File: src/rtl/inst_encoder.sv
// -----------------------------------------------------------------------------
// inst_encoder
//   Packs an instruction field tuple into a 32-bit word in one of the R, I, D,
//   B or CB layouts. Each word goes into a small output FIFO. The word at the
//   head of the FIFO is shown together with its byte address.
//
// Ports
//   clk, rstN          clock and asynchronous active-low reset
//   inValid / inReady  field tuple handshake
//   fmt                0=R 1=I 2=D 3=B 4=CB, 5-7 illegal
//                      fmt=7 with opcode=11'h7FF is the flush command
//   opcode, rd, rn, rm, shamt, imm
//                      right-justified instruction fields
//   outValid/outReady  encoded word handshake
//   instOut, instAddr  FIFO head word and its byte address
//   encErr             one-cycle pulse for a rejected tuple
//   wordCount          FIFO occupancy
//
// Optional feature
//   ENC_RANGE_CHECK_EN rejects oversize imm or opcode fields with encErr.
//                      When it is undefined, oversize fields are truncated.
// -----------------------------------------------------------------------------
module inst_encoder #(
  parameter int          DEPTH    = 4,
  parameter logic [31:0] PC_START = 32'h0
) (
  input  logic        clk,
  input  logic        rstN,
  input  logic        inValid,
  output logic        inReady,
  input  logic [2:0]  fmt,
  input  logic [10:0] opcode,
  input  logic [4:0]  rd,
  input  logic [4:0]  rn,
  input  logic [4:0]  rm,
  input  logic [5:0]  shamt,
  input  logic [25:0] imm,
  output logic        outValid,
  input  logic        outReady,
  output logic [31:0] instOut,
  output logic [31:0] instAddr,
  output logic        encErr,
  output logic [4:0]  wordCount
);

  localparam int         AW       = (DEPTH > 1) ? $clog2(DEPTH) : 1;
  localparam logic [4:0] FULL_CNT = 5'(DEPTH);

  localparam logic [1:0] ST_IDLE  = 2'd0;
  localparam logic [1:0] ST_RUN   = 2'd1;
  localparam logic [1:0] ST_FLUSH = 2'd2;

  logic [1:0]    state;
  logic [31:0]   mem [DEPTH];
  logic [AW-1:0] wr_ptr;
  logic [AW-1:0] rd_ptr;
  logic [4:0]    count;
  logic [4:0]    count_nxt;
  logic [31:0]   addr;
  logic          err_pulse;

  logic          accept;
  logic          is_flush;
  logic          illegal;
  logic          range_err;
  logic          push;
  logic          pop;
  logic [31:0]   enc_word;

  function automatic logic [31:0] pack_word(
    input logic [2:0]  f,
    input logic [10:0] op,
    input logic [4:0]  r_d,
    input logic [4:0]  r_n,
    input logic [4:0]  r_m,
    input logic [5:0]  sh,
    input logic [25:0] im
  );
    case (f)
      3'd0:    pack_word = {op, r_m, sh, r_n, r_d};
      3'd1:    pack_word = {op[9:0], im[11:0], r_n, r_d};
      3'd2:    pack_word = {op, im[8:0], 2'b00, r_n, r_d};
      3'd3:    pack_word = {op[5:0], im};
      3'd4:    pack_word = {op[7:0], im[18:0], r_d};
      default: pack_word = 32'h0;
    endcase
  endfunction

`ifdef ENC_RANGE_CHECK_EN
  // Any nonzero bit above the field width is an error. This includes
  // sign-extension bits.
  function automatic logic range_bad(
    input logic [2:0]  f,
    input logic [10:0] op,
    input logic [25:0] im
  );
    case (f)
      3'd1:    range_bad = (|im[25:12]) | op[10];
      3'd2:    range_bad = |im[25:9];
      3'd3:    range_bad = |op[10:6];
      3'd4:    range_bad = (|im[25:19]) | (|op[10:8]);
      default: range_bad = 1'b0;
    endcase
  endfunction

  assign range_err = range_bad(fmt, opcode, imm);
`else
  assign range_err = 1'b0;
`endif

  assign outValid = (count != 5'd0);
  assign pop      = outValid & outReady;

  // A full FIFO can still take a word on an edge where the head leaves.
  // This lets a push and a pop share an edge while the FIFO is full.
  assign inReady  = rstN & (state != ST_FLUSH) & ((count != FULL_CNT) | pop);

  assign accept   = inValid & inReady;
  assign is_flush = (fmt == 3'd7) & (opcode == 11'h7FF);
  assign illegal  = (fmt > 3'd4);
  assign push     = accept & ~illegal & ~range_err;
  assign enc_word = pack_word(fmt, opcode, rd, rn, rm, shamt, imm);

  assign count_nxt = count + {4'd0, push} - {4'd0, pop};

  // Control: state, pointers, occupancy, address, error pulse
  always_ff @(posedge clk or negedge rstN) begin
    if (!rstN) begin
      state     <= ST_IDLE;
      wr_ptr    <= '0;
      rd_ptr    <= '0;
      count     <= 5'd0;
      addr      <= PC_START;
      err_pulse <= 1'b0;
    end else begin
      err_pulse <= accept & ~is_flush & (illegal | range_err);
      if (accept && is_flush) begin
        // A flush wins over a pop on the same edge.
        state  <= ST_FLUSH;
        wr_ptr <= '0;
        rd_ptr <= '0;
        count  <= 5'd0;
        addr   <= PC_START;
      end else begin
        if (push) wr_ptr <= wr_ptr + 1'b1;
        if (pop) begin
          rd_ptr <= rd_ptr + 1'b1;
          addr   <= addr + 32'd4;
        end
        count <= count_nxt;
        state <= (count_nxt == 5'd0) ? ST_IDLE : ST_RUN;
      end
    end
  end

  // Data: FIFO storage written on the accepting edge
  always_ff @(posedge clk) begin
    if (push) mem[wr_ptr] <= enc_word;
  end

  assign instOut   = outValid ? mem[rd_ptr] : 32'h0;
  assign instAddr  = addr;
  assign encErr    = err_pulse;
  assign wordCount = count;

endmodule
File: config.mk
export PLATFORM = asap7
export DESIGN_NAME = inst_encoder
export DESIGN_NICKNAME = d
export VERILOG_FILES = /design/src/rtl/inst_encoder.sv
export SDC_FILE = /design/constraint.sdc
export NUM_CORES = 1
export LEC_CHECK = 0
export BUFFER_PORTS_ARGS = -buffer_cell BUFx2_ASAP7_75t_R
export CAP_MARGIN = 10
export CORE_UTILIZATION = 59
export CORNER = BC
export CTS_CLUSTER_DIAMETER = 25
export CTS_CLUSTER_SIZE = 12
export DETAILED_ROUTE_END_ITERATION = 7
export PLACE_DENSITY = 0.83
export SLEW_MARGIN = 20
export SYNTH_ARGS = -nofsm -noshare
export SYNTH_HDL_FRONTEND = slang
export SYNTH_SLANG_ARGS = --single-unit
File: constraint.sdc
# times in ps, capacitances in fF
create_clock -name clk -period 440 [get_ports clk]
set_input_delay 88 -clock clk [delete_from_list [all_inputs] [get_ports clk]]
set_output_delay 88 -clock clk [all_outputs]
set_load 2 [all_outputs]
; Word level (Yosys, flattened, before mapping)
; Memories as Yosys holds them, arrays and structs flattened.
; Index checks and enable logic that the tools add are counted.
[word_totals]
out_inout_bits = 72
regBits = 44
in_bits = 65
memories = 1
mem_bits_rw = 128
[memory_table]
columns = name, words, word_bits, read_ports, rd_clocked_by_memory_dff, wr, line_no
row1 = mem, 4, 32, 1, 0, 1, 54  ; logic [31:0] mem [DEPTH];
[op_classes]
order_cmp = 1
mux = 13
add_sub_neg = 5
bitwise_logic = 11
n_eq_ne = 8
n_reduce_logical = 6
[ops]
columns = operator, n
row1 = case mux 32 bit (5 select lines), 1
row2 = two-way mux 32 bit, 3
row3 = "adder 32 x 3 -> 32 bit, second input constant", 1
row4 = "== test 11 bit, second input constant", 1
row5 = two-way mux 2 bit, 5
row6 = AND 1 bit, 8
row7 = "== test 3 x 2 -> 1 bit, second input constant", 2
row8 = "== test 3 bit, second input constant", 2
row9 = adder 5 x 1 -> 5 bit, 1
row10 = logical NOT 5 bit, 1
row11 = two-way mux 5 bit, 1
row12 = "!= test 5 x 3 -> 1 bit, second input constant", 1
row13 = nonzero test 5 bit, 1
row14 = subtractor 5 x 1 -> 5 bit, 1
row15 = "adder 2 x 1 -> 2 bit, second input constant", 2
row16 = nonzero test 2 bit, 2
row17 = "== test 3 x 1 -> 1 bit, second input constant", 1
row18 = "greater-than comparator 3 bit, second input constant", 1
row19 = logical NOT 3 bit, 1
row20 = two-way mux 1 bit, 3
row21 = "!= test 2 bit, second input constant", 1
row22 = inverter 1 bit, 2
row23 = logical AND 1 bit, 1
row24 = OR 1 bit, 1

; Longest topological paths before layout
; Gate-level depths: netlist (run 1).
[depth]
ltp_word = 11
depth_mapped = 13
mapped_depth_nobuf = 12

; Worst setup path before layout (run 1)
; Ideal clock, no wire load.
[synth_path]
kind = in2reg
start = input fmt[0]
end = register state[0]
arrival_time_ps = 338.1
cell_stages = 13
setup_slack_ps = 87.1
required_ps = 425.3
cell_sequence = BUFx3 -> OR2x2 -> AOI221x1 -> AND2x2 -> XNOR2x2 -> OR2x2 -> FAx1 -> INVx1 -> OR4x2 -> OA21x2 -> XNOR2x2 -> OR3x1 -> OA31x2
[synth_via]
elab_chain_len = 8
word_cells_on_any_way = 11
[synth_rtl]
columns = item, line_no
row1 = "start, declared", 31  ; input logic [2:0] fmt,
row2 = greater-than comparator 3 bit, 120  ; assign illegal = (fmt > 3'd4);
row3 = inverter 1 bit, 121  ; assign push = accept & ~illegal & ~range_err;
row4 = AND 1 bit, 121
row5 = adder 5 x 1 -> 5 bit, 124  ; assign count_nxt = count + {4'd0, push} - {4'd0, pop};
row6 = subtractor 5 x 1 -> 5 bit, 124
row7 = logical NOT 5 bit, 151  ; state <= (count_nxt == 5'd0) ? ST_IDLE : ST_RUN;
row8 = two-way mux 1 bit, 151
row9 = two-way mux 2 bit *, 137  ; if (accept && is_flush) begin
row10 = "end signal, assigned", 151
row11 = "end, declared", 53  ; logic [1:0] state;
; Mark *: on every way between the ends. The rest lies on a longest branch, timed or not.
; A chain may end at the register's enable or synchronous reset.

; Worst setup path after layout (run 1)
[layout_path]
start = register rd_ptr[0]
end = output instOut[20]
[layout_via]
elab_chain_len = 2
[layout_rtl]
columns = item, line_no
row1 = "start, declared", 56  ; logic [AW-1:0] rd_ptr;
row2 = "start signal, assigned", 147  ; rd_ptr <= rd_ptr + 1'b1;
row3 = memory read (4 x 32 bit), --
row4 = two-way mux 32 bit, 161  ; assign instOut = outValid ? mem[rd_ptr] : 32'h0;
row5 = "end, declared", 40  ; output logic [31:0] instOut,
; No other way between the ends.

==> results.txt, run 1 <==
- The flow ran to the end, and the final reports show no timing, DRC or antenna violations.
* Largest net degree at the start of global routing: 45
- For this design, the CTS-stage hold fixing added 0 buffers.
- Placeable Area: 223 um^2
* Initial Util: 59.9%
- Areal power density over the cells: 22,600 mW/mm^2
- At the end of routability-driven placement, the weighted congestion stood at 0.591.
- The final critical path takes up 87.0% of the cycle.
- In the layout the commonest cells are NAND2x1_ASAP7_75t_R (197), OA21x2_ASAP7_75t_R (161), BUFx2_ASAP7_75t_R (134).
- The final route contains 9,909 vias.
- The netlist uses 37 different library cells.
- Number of vias per cell after detailed routing: 7.67
* Max-capacitance violation count: 0
- Clock insertion delay at the later pin of the skew report: 63 ps
- The floorplan has 55 rows.
- Wire segments on M4 add up to 363 um in the final route.
- Unrepaired setup endpoints after global routing: no
- In the synthesized netlist the async set-or-reset flop fraction comes to 24.7%.
- #FFs+latches synth: 170
- Number of diodes: 0
- The routed design uses 1300 um of M3 wire.
- Detailed placer's ending HPWL: 1910 um
- For the worst setup path, the data required time is 352 ps.
- Share of layout cells above drive strength 1: 40.8%
- TritonCTS built the clock tree.
- The average instance in the mapped netlist occupies 0.129 um^2.
- Once detail routing completed, the nets flagged for antenna violations numbered 0.
* Instance count after placement with tap cells included: 1,260
- Length of routed wiring on M2: 991 um
- Post-cts sizing count: 0
- Maximum root-to-sink buffer count: 2
- Most common library cell in the layout ignoring fill and taps: NAND2x1_ASAP7_75t_R
- Register-to-register setup slack: 127 ps
- Path type of the worst min-delay path: register to register
- Non-Filler Instances: 1,292
- DR iter-0 viols: 300
- Vias in the first global route: 9,033
- Summed area of non-filler cells in the final layout: 152 um^2
* Average detailed-routed wire length per instance: 2.15 um
- Input and output buffers added on the ports amount to 134.
* Number of endpoints failing setup at the final stage: 0
- The worst setup path is launched from a register.
- Area used by sequential logic in the layout: 53.2 um^2
- Slew @ Worst Pin: 165 ps
- Clock Tree Root: BUFx4_ASAP7_75t_R
- Global route total overflow: 0
* Worst Setup End Kind: output pin
- Post-CTS timing repair inserted 0 buffers for setup.
- After clock tree synthesis, the clock-pin slew on the worst setup and hold paths is 13 ps.
* Number of primary I/O pins: 137
* NumNets Final: 1,235
- Class of the most critical setup path: register to output pin
* Depth of the CTS H-tree: 4
- The first global-routing pass estimated 4340 um of wire.
* Place WS: 63.1 ps
* Share of the yosys chip area belonging to registers: 39.9%
- Num Clock Sinks: 170
- Synthesis produced 1,033 cells.
- In this run the vertical extent of the chip is 17.0 um.
- Summed over all cells, the static leakage comes to 90.3 nW.
- After layout, the minimum clock period comes to 383 ps.
* Slew Limit Headroom: 48.4%
- Area enclosed by the die boundary: 290 um^2
- Setup_tns: 0 ps
- Counting the fill cells in the layout gives 1,187.
* Layout area overhead: 13.5%
* Worst Skew: 4.18 ps
- Hold Fails Final Rpt: 0
- Cell area after synthesis: 134 um^2
* GRT Total Usage: 11.6%
- TritonCTS Buffers: 17
- In the final layout, the multi-input gates occupy 69.5 um^2.
- Arrival @ worst endpoint: 295 ps
- Top_reg_cell synth: DFFHQNx1_ASAP7_75t_R
* Count of TritonRoute iterations in the first routing pass: 4
* Final Max Tran Viols: 0
* Post-route DRC violation count: 0
- Slack of the critical path: 57.2 ps
* Number of warnings reported in the yosys synthesis log: 1
* Worst vdd rail ir drop: 6.49 mV
- Once placement finished, the instance area stood at 144 um^2.
- Wires add up to 2780 um.
- Maximum fanout along the worst path: 44
- Width of the die: 17.0 um
- Static timing analysis puts the maximum clock frequency at 2.61 GHz.
[critical path, cell delays in order (launching register included)]
cell and delay [ps]:
DFFASRHQNx1_ASAP7_75t_R 89, BUFx6f_ASAP7_75t_R 36, OA211x2_ASAP7_75t_R 42, OA21x2_ASAP7_75t_R 18
BUFx2_ASAP7_75t_R 15
[path summary, 6_finish.rpt]
path,from,end,cells past startpoint
worst max-delay path,rd_ptr[0],instOut[20],4
worst min-delay path,mem[3][12],mem[3][12],2
worst max register to register,wordCount[3],state[0],12
worst min register to register,mem[3][12],mem[3][12],2
max in group asynchronous,rstN,wr_ptr[0],2
min in group asynchronous,rstN,instAddr[21],2
[stage by stage]
step                      total power, W  hold WS [ps]  utilization [%]
after floorplan                  0.00251          44.1                -
final                            0.00342          45.3             68.0
after detailed placement         0.00278          44.8             64.7
after CTS                        0.00343          45.4             68.0
after global routing             0.00353          46.4             68.0
after global placement           0.00277          44.8             64.7
[report_power, final]
part | total, W | leakage [nW] | switching (W) | internal (W)
Combinational | 0.00152 | 60.2 | 0.000626 | 0.000893
Clock | 0.000656 | 6.58 | 0.000238 | 0.000417
Sequential | 0.00125 | 23.5 | 0.000224 | 0.00102
Total | 0.00342 | 90.3 | 0.00109 | 0.00233
[cell usage after synthesis (3+ instances only)]
master                     n  area (um^2)
NOR2x1_ASAP7_75t_R         8        0.700
AND3x2_ASAP7_75t_R         3        0.306
XNOR2x1_ASAP7_75t_R        9         1.57
BUFx3_ASAP7_75t_R         13         1.14
OR5x1_ASAP7_75t_R          5        0.583
AO32x1_ASAP7_75t_R        29         3.38
AO22x1_ASAP7_75t_R        25         3.28
OR3x1_ASAP7_75t_R         13         1.14
BUFx2_ASAP7_75t_R         60         4.37
AO21x1_ASAP7_75t_R        26         2.27
AO221x1_ASAP7_75t_R       10         1.46
OAI21x1_ASAP7_75t_R        9         1.05
XNOR2x2_ASAP7_75t_R       19         3.05
AND3x1_ASAP7_75t_R        13         1.14
OR2x2_ASAP7_75t_R          6        0.525
OR4x1_ASAP7_75t_R         11         1.12
DFFASRHQNx1_ASAP7_75t_R   42         15.9
OA211x2_ASAP7_75t_R       67         7.81
AND2x2_ASAP7_75t_R        36         3.15
NAND2x1_ASAP7_75t_R      197         17.2
OA21x2_ASAP7_75t_R       161         16.4
DFFHQNx1_ASAP7_75t_R     128         37.3
AND4x1_ASAP7_75t_R        12         1.22
INVx1_ASAP7_75t_R        115         5.03
[flip-flops by register name (all words and copies together) (netlist names)]
name and count:
mem 128, instAddr 30, wordCount 5, rd_ptr 2
state 2, wr_ptr 2, encErr 1
[metal layers]
| metal | global-route usage (%) | vias to the layer above |
|---|---|---|
| M5 | 3.59 | 2 |
| M2 | 27.5 | 5286 |
| M7 | 0 | - |
| M1 | - | 3736 |
| M3 | 22.6 | 748 |
| M4 | 3.22 | 137 |
| M6 | 0 | 0 |
[area by class of cell]
cell class	count	area share, %
timing repair buffer	149	7.50
multi-input combinational	671	45.8
clock buffer	26	4.13
tap	110	2.12
sequential	170	35.1
tie	44	1.27
clock inverter	6	0.654
inverter	116	3.36
[cell families (layout without fill, tap and decap cells)]
group / count (synthesis) / count (layout) / share of synthesized area, %
xor gates and xnor gates: 28 / 28 / 3.46
other: 2 / 44 / 0.0655
DFF: 170 / 170 / 39.9
buffers and inverters: 190 / 297 / 8.05
adders and majority gates: 1 / 1 / 0.153
AOI/OAI and AO/OA: 332 / 332 / 27.4
and+or+nand+nor: 310 / 310 / 21.0
No activity file was read; power rests on OpenSTA's default activity.
==> run 2, diff against run 1 <==
--- a/config.mk
+++ b/config.mk
@@ -7,6 +7,7 @@
 export LEC_CHECK = 0
 export BUFFER_PORTS_ARGS = -buffer_cell BUFx2_ASAP7_75t_R
 export CAP_MARGIN = 10
+export CORE_ASPECT_RATIO = 0.8
 export CORE_UTILIZATION = 59
 export CORNER = BC
 export CTS_CLUSTER_DIAMETER = 25
==> results.txt, run 2 (same netlist as run 1, synthesis figures left out) <==
- Share of layout cells above drive strength 1: 40.6% (-0.15 points)
- TritonCTS built the clock tree.
* Detailed-route wire length: 2690 um (-3.2%)
- Slew Limit Headroom: 49.3% (+0.91 points)
- The clock skew after layout was 5.56 ps (+1.38 ps).
- Clock insertion delay at the later pin of the skew report: 65 ps (+2 ps)
- Leak: 88.4 nW (-2.0%)
* Max-capacitance violation count: 0 (unchanged)
* Path type of the worst min-delay path: register to register
- The row count is 49 (-11%).
- The period utilization came to 87.2% (+0.19 points).
- The worst setup path is launched from a register.
* Global route total overflow: 0 (unchanged)
- Width of the die: 18.8 um (+10%)
- Final Max Tran Viols: 0 (unchanged)
* Via count of the routed design: 9,770 (-1.4%)
- Vias in the first global route: 8,590 (-4.9%)
* Arrival @ worst endpoint: 296 ps (about the same)
* Post-layout minimum cycle time: 384 ps (+0.816 ps)
- WL M3: 1240 um (-5.1%)
- Wire length of the first global-routing pass: 4240 um (-2.3%)
- Instance count after placement with tap cells included: 1,245 (-1.2%)
- The library cell used most frequently in the layout, excluding fill and tap cells, is NAND2x1_ASAP7_75t_R.
- STA classifies the critical path endpoint as an output pin.
- Hold_buf cts: 0 (unchanged)
- Worst vdd rail ir drop: 6.96 mV (+7.2%)
* Non-Filler Instances: 1,277 (-1.2%)
* Length of routed wiring on M2: 1050 um (+6.4%)
* Number of vias per cell after detailed routing: 7.65 (-0.24%)
* M4 wire length: 309 um (-15%)
- Count of port buffers added during placement: 134 (unchanged)
- The run finished with clean final reports.
- Number of filler instances in the final layout: 1,151 (-3.0%)
* Register with the most flip-flops: mem
- Summed area of non-filler cells in the final layout: 151 um^2 (-0.62%)
- The first-iteration detailed-routing DRC count is 335 (+12%).
* Setup_tns: 0 ps (unchanged)
* Post-route DRC violation count: 0 (unchanged)
- The depth of the worst hold-timing path is 2 (unchanged).
* Number of diodes: 0 (unchanged)
- The routed wirelength normalized by instance count is 2.11 um (-2.0%).
- Setup repair after global routing left no endpoint under its margin.
* Post-detailed-placement cell area: 144 um^2 (-0.42%)
- Slew @ Worst Pin: 162 ps (-2.90 ps)
* Layout area overhead: 12.8%
* Critical register-to-register path startpoint: wordCount[2]
- The routability congestion estimate was 0.546 (-7.6%).
- The path depth of the worst reg2reg path came to 12 (unchanged).
* Start point of the critical path: wordCount[2]
- Required time worst endpoint: 352 ps (about the same)
* Maximum fanout along the worst path: 18 (-59%)
- NumNets Final: 1,232 (-0.24%)
- Clock Tree Root: BUFx4_ASAP7_75t_R
- The post-cts repair resize count was 0 (unchanged).
- TritonCTS Buffers: 17 (unchanged)
- Hold Fails Final Rpt: 0 (unchanged)
* Reg clk slew, reported paths: 15 ps (+2 ps)
* Maximum root-to-sink buffer count: 2 (unchanged)
- Largest net degree at the start of global routing: 89 (+98%)
- Number of endpoints failing setup at the final stage: 0 (unchanged)
- The total clock sinks was 170 (unchanged).
* Overall power after layout: 0.00330 W (-3.5%)
- Highest achievable clock rate: 2.61 GHz (-0.21%)
* Area enclosed by the die boundary: 291 um^2 (+0.13%)
- The flip-flop count of the largest register after layout is 128 (unchanged).
- The H-tree level count is 4 (unchanged).
- Number of nets with antenna violations after detailed routing: 0 (unchanged)
- Detailed placer's ending HPWL: 1830 um (-4.5%)
- Hold wc startpoint: mem[1][15]
- The post-CTS setup-driven buffer insertion count came to 0 (unchanged).
* Count of TritonRoute iterations in the first routing pass: 4 (unchanged)
- The core box area came to 221 um^2 (-0.65%).
- Leaving out fill and tap cells, the most frequent cells in the layout are NAND2x1_ASAP7_75t_R (197), OA21x2_ASAP7_75t_R (161), BUFx2_ASAP7_75t_R (134).
- GRT Total Usage: 11.1% (-0.49 points)
- Number of primary I/O pins: 137 (unchanged)
- The vertical die dimension is 15.5 um (-9.3%).
- The worst setup path is of the register to output pin kind.
- Areal power density over the cells: 21,900 mW/mm^2 (-2.9%)
* Initial Util: 60.3% (+0.39 points)
run 2: changes by cell type in the layout (fill, tap and decap cells not counted):
| cell | change |
|---|---|
| INVx5_ASAP7_75t_R | +1 |
| CKINVDCx8_ASAP7_75t_R | +3 |
| BUFx12_ASAP7_75t_R | -2 |
| BUFx5_ASAP7_75t_R | -1 |
| CKINVDCx6p67_ASAP7_75t_R | +1 |
| BUFx3_ASAP7_75t_R | -3 |
| INVx3_ASAP7_75t_R | -2 |
| BUFx24_ASAP7_75t_R | -5 |
| BUFx4f_ASAP7_75t_R | -1 |
| INVx6_ASAP7_75t_R | +2 |
| INVx8_ASAP7_75t_R | +2 |
| CKINVDCx9p33_ASAP7_75t_R | +1 |
| CKINVDCx10_ASAP7_75t_R | +1 |
run 2: final cells by class:
type                            instances  area [um^2]  area share (%)
Clock inverter                         15         3.54            2.35
Clock buffer                           17         3.37            2.24
Tie cell                               44         1.92            1.28
Tap cell                               98         2.86            1.90
Timing Repair Buffer                  146         11.1            7.38
Multi-Input combinational cell        671         69.5            46.1
Sequential cell                       170         53.2            35.3
Inverter                              116         5.09            3.38
run 2: final timing paths:
path                       slack [ps]      endpoint
max reg2reg                       127      state[0]
max                                56   instOut[22]
min in group asynchronous          46  instAddr[24]
min reg2reg                        45    mem[1][15]
max in group asynchronous         358   instAddr[3]
min                                45    mem[1][15]
run 2: routing by layer:
| metal | vias to the layer above | track usage [%] | share of wire [%] |
|---|---|---|---|
| M7 | - | 0 | 0 |
| M4 | 103 | 3.63 | 11 |
| M1 | 3731 | - | - |
| M3 | 667 | 20.8 | 46 |
| M6 | 0 | 0.324 | 0.30 |
| M2 | 5265 | 27.1 | 39 |
| M5 | 4 | 2.68 | 3.2 |
run 2: critical path, cell delays in order (launching register included):
cell	delay, ps
DFFASRHQNx1_ASAP7_75t_R	60
AND5x1_ASAP7_75t_R	39
INVx1_ASAP7_75t_R	40
BUFx3_ASAP7_75t_R	40
OA21x2_ASAP7_75t_R	22
BUFx2_ASAP7_75t_R	15
run 2: metrics by stage:
step	hold WS, ps	worst slack [ps]	util (%)
4_1_cts	45.3	58.7	68.0
3_3_place_gp	44.7	67.3	64.9
3_5_place_dp	44.7	63.7	64.9
6_report	45.3	56.4	68.0
2_1_floorplan	44.1	87.1	-
5_1_grt	45.3	45.9	68.0
run 2: report_power, final:
| group | switching [W] | internal (W) |
|---|---|---|
| registers | 0.000211 | 0.00102 |
| logic | 0.000639 | 0.000891 |
| clock network | 0.000286 | 0.000252 |
==> run 3, diff against run 2 <==
--- a/config.mk
+++ b/config.mk
@@ -13,7 +13,7 @@
 export CTS_CLUSTER_DIAMETER = 25
 export CTS_CLUSTER_SIZE = 12
 export DETAILED_ROUTE_END_ITERATION = 7
-export PLACE_DENSITY = 0.83
+export PLACE_DENSITY = 0.91
 export SLEW_MARGIN = 20
 export SYNTH_ARGS = -nofsm -noshare
 export SYNTH_HDL_FRONTEND = slang
==> results.txt, run 3 (same netlist as run 1, synthesis figures left out) <==
- Final period utilization: 92.0% (+4.9 points)
* Length of routed wiring on M2: 964 um (-8.5%)
- Hold Fails Final Rpt: 0 (unchanged)
- Layout area overhead: 12.9% (about the same)
- Slew Limit Headroom: 27.1% (-22 points)
- Highest achievable clock rate: 2.47 GHz (-5.3%)
* Number of vias per cell after detailed routing: 7.77 (+1.6%)
* Clock insertion delay at the later pin of the skew report: 64 ps (about the same)
- Area enclosed by the die boundary: 291 um^2 (unchanged)
* Internal power: 0.00220 W (+1.5%)
- Leak: 88.4 nW (about the same)
- TritonCTS clock tree: built
* Gpl congestion: 0.571 (+4.5%)
* Clock Tree Root: BUFx4_ASAP7_75t_R
* Largest net degree at the start of global routing: 132 (+48%)
* Initial Util: 60.3% (unchanged)
- The final critical-path required period is 405 ps (+21.3 ps).
- The routed wirelength normalized by instance count was 2.13 um (+1.2%).
* Number of endpoints failing setup at the final stage: 0 (unchanged)
- Most common library cell in the layout ignoring fill and taps: NAND2x1_ASAP7_75t_R
* TritonCTS Buffers: 17 (unchanged)
- M4 wire length: 365 um (+18%)
- Num Clock Sinks: 170 (unchanged)
- The power density over cell area came to 22,100 mW/mm^2 (+0.67%).
- The max-cap check violation count was 0 (unchanged).
* Place WS: 64.4 ps (+0.726 ps)
- The number of buffers added to fix hold violations after cts came to 0 (unchanged).
- Count of port buffers added during placement: 134 (unchanged)
* DR iter-0 viols: 261 (-22%)
- Slack of the critical path: 35.1 ps (-21.3 ps)
- Share of layout cells above drive strength 1: 40.6% (unchanged)
- The proportion of total power due to net switching was 33.9% (-0.48 points).
- Register with the most flip-flops: mem
- The worst path required time was 352 ps (about the same).
- Vias in the first global route: 8,945 (+4.1%)
- STA classifies the critical path startpoint as a register.
- The worst IR drop on VDD is 7.08 mV (+1.8%).
- The overflow left after global routing came to 0 (unchanged).
* Post-cts sizing count: 0 (unchanged)
- Depth of the CTS H-tree: 4 (unchanged)
* Worst Setup End Kind: output pin
- The wire length of the first global-routing pass came to 4360 um (+2.6%).
- The routed wire length on M3 was 1290 um (+4.5%).
- Via count of the routed design: 9,925 (+1.6%)
* Number of diodes: 0 (unchanged)
- Detailed-route wire length: 2730 um (+1.2%)
- Detailed placer's ending HPWL: 1860 um (+2.0%)
- The setup TNS after final layout is 0 ps (unchanged).
* Slew @ Worst Pin: 233 ps (+70.8 ps)
- Switching power total: 0.00113 W (-0.66%)
- Number of nets with antenna violations after detailed routing: 0 (unchanged)
- Path type of the worst min-delay path: register to register
* Unrepaired setup endpoints after global routing: no
- Post-route DRC violation count: 0 (unchanged)
- Sequential Power Share: 37.1% (-0.3 points)
- The row count is 49 (unchanged).
- The part of the total power dissipated in combinational logic is 46.3% (about the same).
* Number of primary I/O pins: 137 (unchanged)
* Worst Skew: 5.58 ps (+0.0155 ps)
- The vertical die dimension came to 15.5 um (unchanged).
- Width of the die: 18.8 um (unchanged)
- In the layout the commonest cells are NAND2x1_ASAP7_75t_R (197), OA21x2_ASAP7_75t_R (161), BUFx2_ASAP7_75t_R (134).
* Maximum fanout along the worst path: 35 (+17)
- Flip-flop count of the largest register, all copies and words added: 128 (unchanged)
- The data arrival time of the worst path is 317 ps (+21 ps).
- Post-CTS repair timing setup buffer count: 0 (unchanged)
- The final layout net count was 1,232 (unchanged).
* Maximum root-to-sink buffer count: 2 (unchanged)
- The overall routing resource usage is 11.3% (+0.20 points).
* Final Max Tran Viols: 0 (unchanged)
* Placeable Area: 221 um^2 (unchanged)
* Clock power frac: 16.6% (+0.3 points)
- Count of TritonRoute iterations in the first routing pass: 4 (unchanged)
- The flow ran to the end, and the final reports show no timing, DRC or antenna violations.
- Reg clk slew, reported paths: 14 ps (about the same)
- Class of the most critical setup path: register to output pin
-- run 3: cell types whose count changed in the layout (fill, tap and decap cells not counted), sizes merged --
cell  delta
BUF      +1
INV      -1
-- run 3: path summary, 6_finish.rpt --
| path | slack, ps | cells after the start | from | endpoint |
|---|---|---|---|---|
| worst max-delay path | 35 | 5 | rd_ptr[1] | instOut[20] |
| worst min-delay path | 45 | 2 | mem[3][2] | mem[3][2] |
| worst max register to register | 129 | 12 | wordCount[2] | state[0] |
| worst min register to register | 45 | 2 | mem[3][2] | mem[3][2] |
| max in group asynchronous | 359 | 2 | rstN | instAddr[6] |
| min in group asynchronous | 50 | 2 | rstN | instAddr[20] |
-- run 3: per-layer routing --
layer  vias to the layer above  GRT usage, %
M1                        3729             -
M2                        5264          26.7
M3                         817          21.9
M4                         113          3.80
M5                           2          2.92
M6                           0             0
M7                           -             0
-- run 3: worst max-delay path, cell delays in order (launching register included) --
cell                     delay, ps
DFFASRHQNx1_ASAP7_75t_R         40
BUFx3_ASAP7_75t_R               35
INVx1_ASAP7_75t_R               72
OA211x2_ASAP7_75t_R             61
OA21x2_ASAP7_75t_R              19
BUFx2_ASAP7_75t_R               16
-- run 3: metrics by stage --
stage | std cells | power, W | hold slack (ps) | area (um^2) | util, %
CTS | 1277 | 0.00333 | 45.2 | 151 | 68.1
floorplan | 1075 | 0.00251 | 44.1 | 135 | -
global placement | 1245 | 0.00276 | 44.8 | 144 | 64.8
finish | 1277 | 0.00333 | 45.2 | 151 | 68.1
detailed placement | 1245 | 0.00278 | 44.8 | 144 | 64.8
global route | 1277 | 0.00343 | 46.0 | 151 | 68.1
-- run 3: layout make-up --
type	count	area [um^2]
Tap cell	98	2.86
Inverter	116	5.09
Multi-Input combinational cell	671	69.5
Sequential cell	170	53.2
Tie cell	44	1.92
Timing Repair Buffer	146	11.0
Clock buffer	18	3.81
Clock inverter	14	3.34
Fill cell	1077	70.7
-- run 3: power by group through the flow --
stage          registers [W]  logic, W  clock network, W
3_3_place_gp         0.00125   0.00152                 0
3_5_place_dp         0.00125   0.00153                 0
6_report             0.00124   0.00154          0.000552
4_1_cts              0.00124   0.00154          0.000553
5_1_grt              0.00125   0.00160          0.000571
2_1_floorplan        0.00124   0.00128                 0
